**src/rtl/demux_pkg.sv**
```systemverilog
// demux_pkg: shared state type and Demux geometry for the serial driver
package demux_pkg;

    typedef enum logic [1:0] {IDLE, SHIFT, GAP} drv_state_t;

    localparam int DEMUX_SEL_W    = 2;
    localparam int DEMUX_CHANNELS = 4;

endpackage

```
**src/rtl/demux_piso_shreg.sv**
```systemverilog
// demux_piso_shreg: parallel-load shift register presenting one bit per shift
module demux_piso_shreg #(
    parameter int DATA_W    = 8,
    parameter bit LSB_FIRST = 1'b1
) (
    input  logic              clk,
    input  logic              rst,
    input  logic              load_i,
    input  logic              shift_i,
    input  logic [DATA_W-1:0] data_i,
    output logic              bit_o
);

    logic [DATA_W-1:0] sh_q, sh_d;

    // load wins over shift; zero fill drains the word so the output idles low after a frame
    always_comb sh_d = load_i ? data_i : shift_i ? (LSB_FIRST ? sh_q >> 1 : sh_q << 1) : sh_q;

    // shift register state
    always_ff @(posedge clk)
        if (rst) sh_q <= '0;
        else     sh_q <= sh_d;

    assign bit_o = LSB_FIRST ? sh_q[0] : sh_q[DATA_W-1];

endmodule

```
**src/rtl/demux_serial_driver.sv**
```systemverilog
// demux_serial_driver: serialises a word onto Demux D while holding S at the chosen channel
module demux_serial_driver
    import demux_pkg::*;
#(
    parameter int DATA_W     = 8,
    parameter int SEL_W      = DEMUX_SEL_W,
    parameter int GAP_CYCLES = 1,
    parameter bit LSB_FIRST  = 1'b1
) (
    input  logic              clk,
    input  logic              rst,
    input  logic              in_valid,
    output logic              in_ready,
    input  logic [DATA_W-1:0] in_data,
    input  logic [SEL_W-1:0]  in_chan,
    output logic              D,
    output logic [SEL_W-1:0]  S,
    output logic              bit_strobe,
    output logic              busy,
    output logic              frame_done
);

    localparam int BW = DATA_W > 1 ? $clog2(DATA_W) : 1;
    localparam int GW = GAP_CYCLES > 1 ? $clog2(GAP_CYCLES) : 1;
    localparam logic [BW-1:0] LAST_BIT = BW'(DATA_W - 1);
    localparam logic [GW-1:0] LAST_GAP = GW'(GAP_CYCLES > 0 ? GAP_CYCLES - 1 : 0);

    drv_state_t    state_q;
    logic [BW-1:0] bit_cnt_q;
    logic [GW-1:0] gap_cnt_q;
    logic          accept;

    assign in_ready = (state_q == IDLE) && !rst;
    assign accept   = in_valid && in_ready;

    // D comes straight from a flop in the shift register, so it is registered and idles at 0
    demux_piso_shreg #(
        .DATA_W   (DATA_W),
        .LSB_FIRST(LSB_FIRST)
    ) u_shreg (
        .clk    (clk),
        .rst    (rst),
        .load_i (accept),
        .shift_i(state_q == SHIFT),
        .data_i (in_data),
        .bit_o  (D)
    );

    // frame sequencer: IDLE -> SHIFT -> GAP -> IDLE with registered S/strobe/busy/done
    always_ff @(posedge clk)
        if (rst) begin
            state_q    <= IDLE;
            bit_cnt_q  <= '0;
            gap_cnt_q  <= '0;
            S          <= '0;
            bit_strobe <= 1'b0;
            busy       <= 1'b0;
            frame_done <= 1'b0;
        end else begin
            frame_done <= 1'b0;
            case (state_q)
                IDLE:
                    if (accept) begin
                        state_q    <= SHIFT;
                        S          <= in_chan;
                        bit_strobe <= 1'b1;
                        busy       <= 1'b1;
                    end
                SHIFT:
                    if (bit_cnt_q == LAST_BIT) begin
                        state_q    <= (GAP_CYCLES > 0) ? GAP : IDLE;
                        busy       <= GAP_CYCLES > 0;
                        bit_strobe <= 1'b0;
                        frame_done <= 1'b1;
                        bit_cnt_q  <= '0;
                    end else begin
                        bit_cnt_q <= bit_cnt_q + 1'b1;
                    end
                GAP:
                    if (gap_cnt_q == LAST_GAP) begin
                        state_q   <= IDLE;
                        busy      <= 1'b0;
                        gap_cnt_q <= '0;
                    end else begin
                        gap_cnt_q <= gap_cnt_q + 1'b1;
                    end
                default: state_q <= IDLE;
            endcase
        end

endmodule

```
**config.mk**
```make
export PLATFORM = ihp-sg13g2
export DESIGN_NAME = demux_serial_driver
export DESIGN_NICKNAME = d
export VERILOG_FILES = /design/src/rtl/demux_pkg.sv /design/src/rtl/demux_piso_shreg.sv /design/src/rtl/demux_serial_driver.sv
export SDC_FILE = /design/constraint.sdc
export NUM_CORES = 1
export LEC_CHECK = 0
export BUFFER_PORTS_ARGS = -buffer_cell sg13g2_buf_2
export CAP_MARGIN = 20
export CORE_AREA = 20 20 83 86
export CTS_CLUSTER_DIAMETER = 100
export DETAILED_ROUTE_END_ITERATION = 12
export DIE_AREA = 0 0 103 106
export MAX_ROUTING_LAYER = Metal4
export PLACE_DENSITY = 0.74
export SETUP_SLACK_MARGIN = 0.15
export SLEW_MARGIN = 25
export SYNTH_ARGS = -nofsm -noshare
export SYNTH_HDL_FRONTEND = slang
export SYNTH_SLANG_ARGS = --single-unit
```
**constraint.sdc**
```tcl
create_clock -name clk -period 0.8 [get_ports clk]
set_input_delay 0.08 -clock clk [delete_from_list [all_inputs] [get_ports clk]]
set_output_delay 0.08 -clock clk [all_outputs]
set_load 0.1 [all_outputs]
```
==> impl_metrics.yaml <==
yosys:
  synth-seq-cells: 18
  synth.area.mux_share_pct: 0
  yosysTopAreaCellShare_pct: 58.9
  syn_area_um2: 1500
  synth_area_leaders: "dfrbpq_1 59%, nand2_1 7.3%, a21oi_1 6.1%"
  synthCells: 82
  yosys.area_share.simple_pct: 17.9
  seq_area_frac_synth_pct: 58.9
  synth_comb_area_leader: "simple AND/OR/NAND/NOR gates"
  synth.most_common_cell: "dfrbpq_1"
  yosysWarnings: 1
  synth_flop_cell: "dfrbpq_1"
  syn_area_per_cell_um2: 18.3
  synth_cell_types: 21
  synthXorXnorAreaFrac_pct: 2.91
  synth_compound_area_share_pct: 14.4
  yosysTopAreaCell: "dfrbpq_1"
  synth_common_cells: "18 x dfrbpq_1, 15 x nand2_1, 10 x a21oi_1"
floorplanning:
  die_area_um2: 10900
  initial_core_util_pct: 39.7
  nWellTaps: 0
  ios: 20
  fp.dieH_um: 106
  core_um2: 3770
  die_x_um: 103
  rows: 16
sta:
  timing.final.ws_setup_ps: -69.6
  slew_headroom_pct: 93.7
  skew_ps: 7.75
  fin_crit_ps: 870
  fmax_mhz: 1150
  setup_viol: 14
  rsz0062_at_grt: "true"
  fin_crit_sh_pct: 109
  slew_violations: 0
  tightest_slew_ps: 157
  holdWs_ps: 45.3
  drv_fanout: 0
  hold_viol: 0
drt:
  first_pass_iters: 4
  route.metal3.wl_mm: 1.28
  viasPerCell: 5.01
  wl_metal2_mm: 1.72
  detail-route-antenna-nets: 0
  drt_iter0_markers: 30
  vias: 717
  wl_metal4_um: 18
  routedWlPerCell_um: 21.1
  wl_mm: 3.02
  drc_errors: 0
global_route:
  grt-ovfl-total: 0
  grt_max_degree: 9
  gr-usage-all-layers_pct: 5.48
  grt_pass1_vias: 744
  grt_pass1_wl_mm: 4.56
  antenna_found_initial: 0
layout:
  regArea_um2: 898
  multi_input_area_um2: 599
  drive_gt1_share_pct: 44.1
  postLayoutCoreUtil_pct: 59.1
  num_antenna_cells: 0
  stdcell_area_um2: 2230
  area_delta_synth_final_pct: 49.0
  n_fill_cell: 207
  finalNetCount: 155
setup_path:
  critPathLaunch: "state_q[1]"
  critPathMaxFanout: 6
  crit_path_end_kind: "flip-flop"
  reg2regPathDepth: 6
  ff2ff_setup_slack_ps: -70
  crit_slowest_cell: "dfrbpq_2"
  critPathBufInv: 2
  path_cells: "buf_2 -> nor2b_2 -> buf_1 -> a21oi_2 -> nand2_1 -> a21oi_1"
  cp.required_ps: 870
  worst-path-stages: 6
  timing.rr.end: "u_shreg.sh_q[6]"
  timing.rr.start: "state_q[1]"
  worstPathArrival_ps: 940
  cp-endpoint: "u_shreg.sh_q[6]"
  max_stage_delay_ps: 210
  start_kind: "flip-flop"
  critPathTopFamily: "compound AO/OA/AOI/OAI gates"
  worstSetupPathType: "flip-flop to flip-flop"
hold_path:
  hold_class: "primary input to flip-flop"
place:
  port_buffers: 19
  place.gp.congestion: 0.620
  placed_cell_area_um2: 1880
  post-dp-hpwl_mm: 2.19
  dpl_worst_slack_ps: -63.1
clocking:
  htreeDepth: 2
  clk_pin_slew_ps: 60
  cts_buffers: 5
  clk_latency_ps: 190
  root_buffer: "buf_2"
  cts_sinks: 18
  cts_tree: "built"
  ctsHoldBuffers: 0
  clockBufferDepth: 2
run_status:
  status: "finished, violations left"
  violations: "negative setup slack"
pwr:
  power_mw: 2.04
  power_density_nw_per_um2: 917
  leakagePower_nw: 112
  vdd_drop_max_mv: 7.08
run:
  max_cap_viol_count: 0
power by group:
group | internal, mW | total, mW | switching, mW
sequential | 1.29 | 1.32 | 0.0262
combinational | 0.163 | 0.375 | 0.211
clock | 0.146 | 0.352 | 0.206
sequential cells by signal, summed over array words and instances (netlist names):
register,cells
bit_strobe,1
frame_done,1
bit_cnt_q,3
S,2
state_q,2
u_shreg.sh_q,8
busy,1
worst min path at each step:
stage | from | endpoint | cells past startpoint | slack (ps)
after detailed placement | in_chan[0] | S[0] | 3 | 250
after global placement | in_chan[0] | S[0] | 3 | 250
after CTS | in_chan[0] | S[0] | 3 | 40
after floorplan | in_chan[0] | S[0] | 2 | 180
final | in_chan[0] | S[0] | 3 | 50
after global routing | in_chan[0] | S[0] | 3 | 30
stage by stage:
step	TNS, ps	instances
detailed placement	-395	127
CTS	-403	139
global placement	-146	127
finish	-591	143
global route	-1360	143
floorplan	-5820	99
metal layers:
layer   share of wire (%)  GRT usage [%]  vias up
Metal3                 43           6.58        8
Metal1                  -              -      398
Metal5                  0              -        -
Metal4               0.60              0        0
Metal2                 57           9.43      311
cell usage in the layout, fill, tap and decap left out, drive strengths merged:
| cell | Yosys | final |
|---|---|---|
| buf | 4 | 46 |
| tiehi | 1 | 18 |
| dfrbpq | 18 | 18 |
| nand2 | 15 | 15 |
| a21oi | 10 | 10 |
| a22oi | 6 | 6 |
| o21ai | 5 | 5 |
| nor2 | 4 | 4 |
| inv | 2 | 4 |
| nor3 | 3 | 3 |
| nand3 | 3 | 3 |
| nor2b | 3 | 3 |
| nand2b | 2 | 2 |
| xor2 | 2 | 2 |
| and2 | 1 | 1 |
| xnor2 | 1 | 1 |
| a221oi | 1 | 1 |
| nand3b | 1 | 1 |
final cells by class:
class,instances,share of cell area (%)
Inverter,2,0.570
Timing Repair Buffer,40,23.6
Tie cell,18,5.86
Clock buffer,6,2.36
Sequential cell,18,40.3
Clock inverter,2,0.488
Multi-Input combinational cell,57,26.9
worst register-to-register path, stage delays in order, from the launching register on:
cell	delay, ps
dfrbpq_2	210
buf_2	80
nor2b_2	60
buf_1	90
a21oi_2	140
nand2_1	90
a21oi_1	80
cells by family after synthesis:
kind of cell              after synthesis
buffers and inverters                   6
and+or+nand+nor                        32
AOI/OAI and AO/OA                      22
DFF                                    18
xor gates and xnor gates                3
other                                   1
timing repair:
action,CTS,global route
setup endpoints to repair,25,24
pin swaps,18,15
setup buffers,4,4
gates resized for setup,26,20
Power figures use the tool's default switching activity.
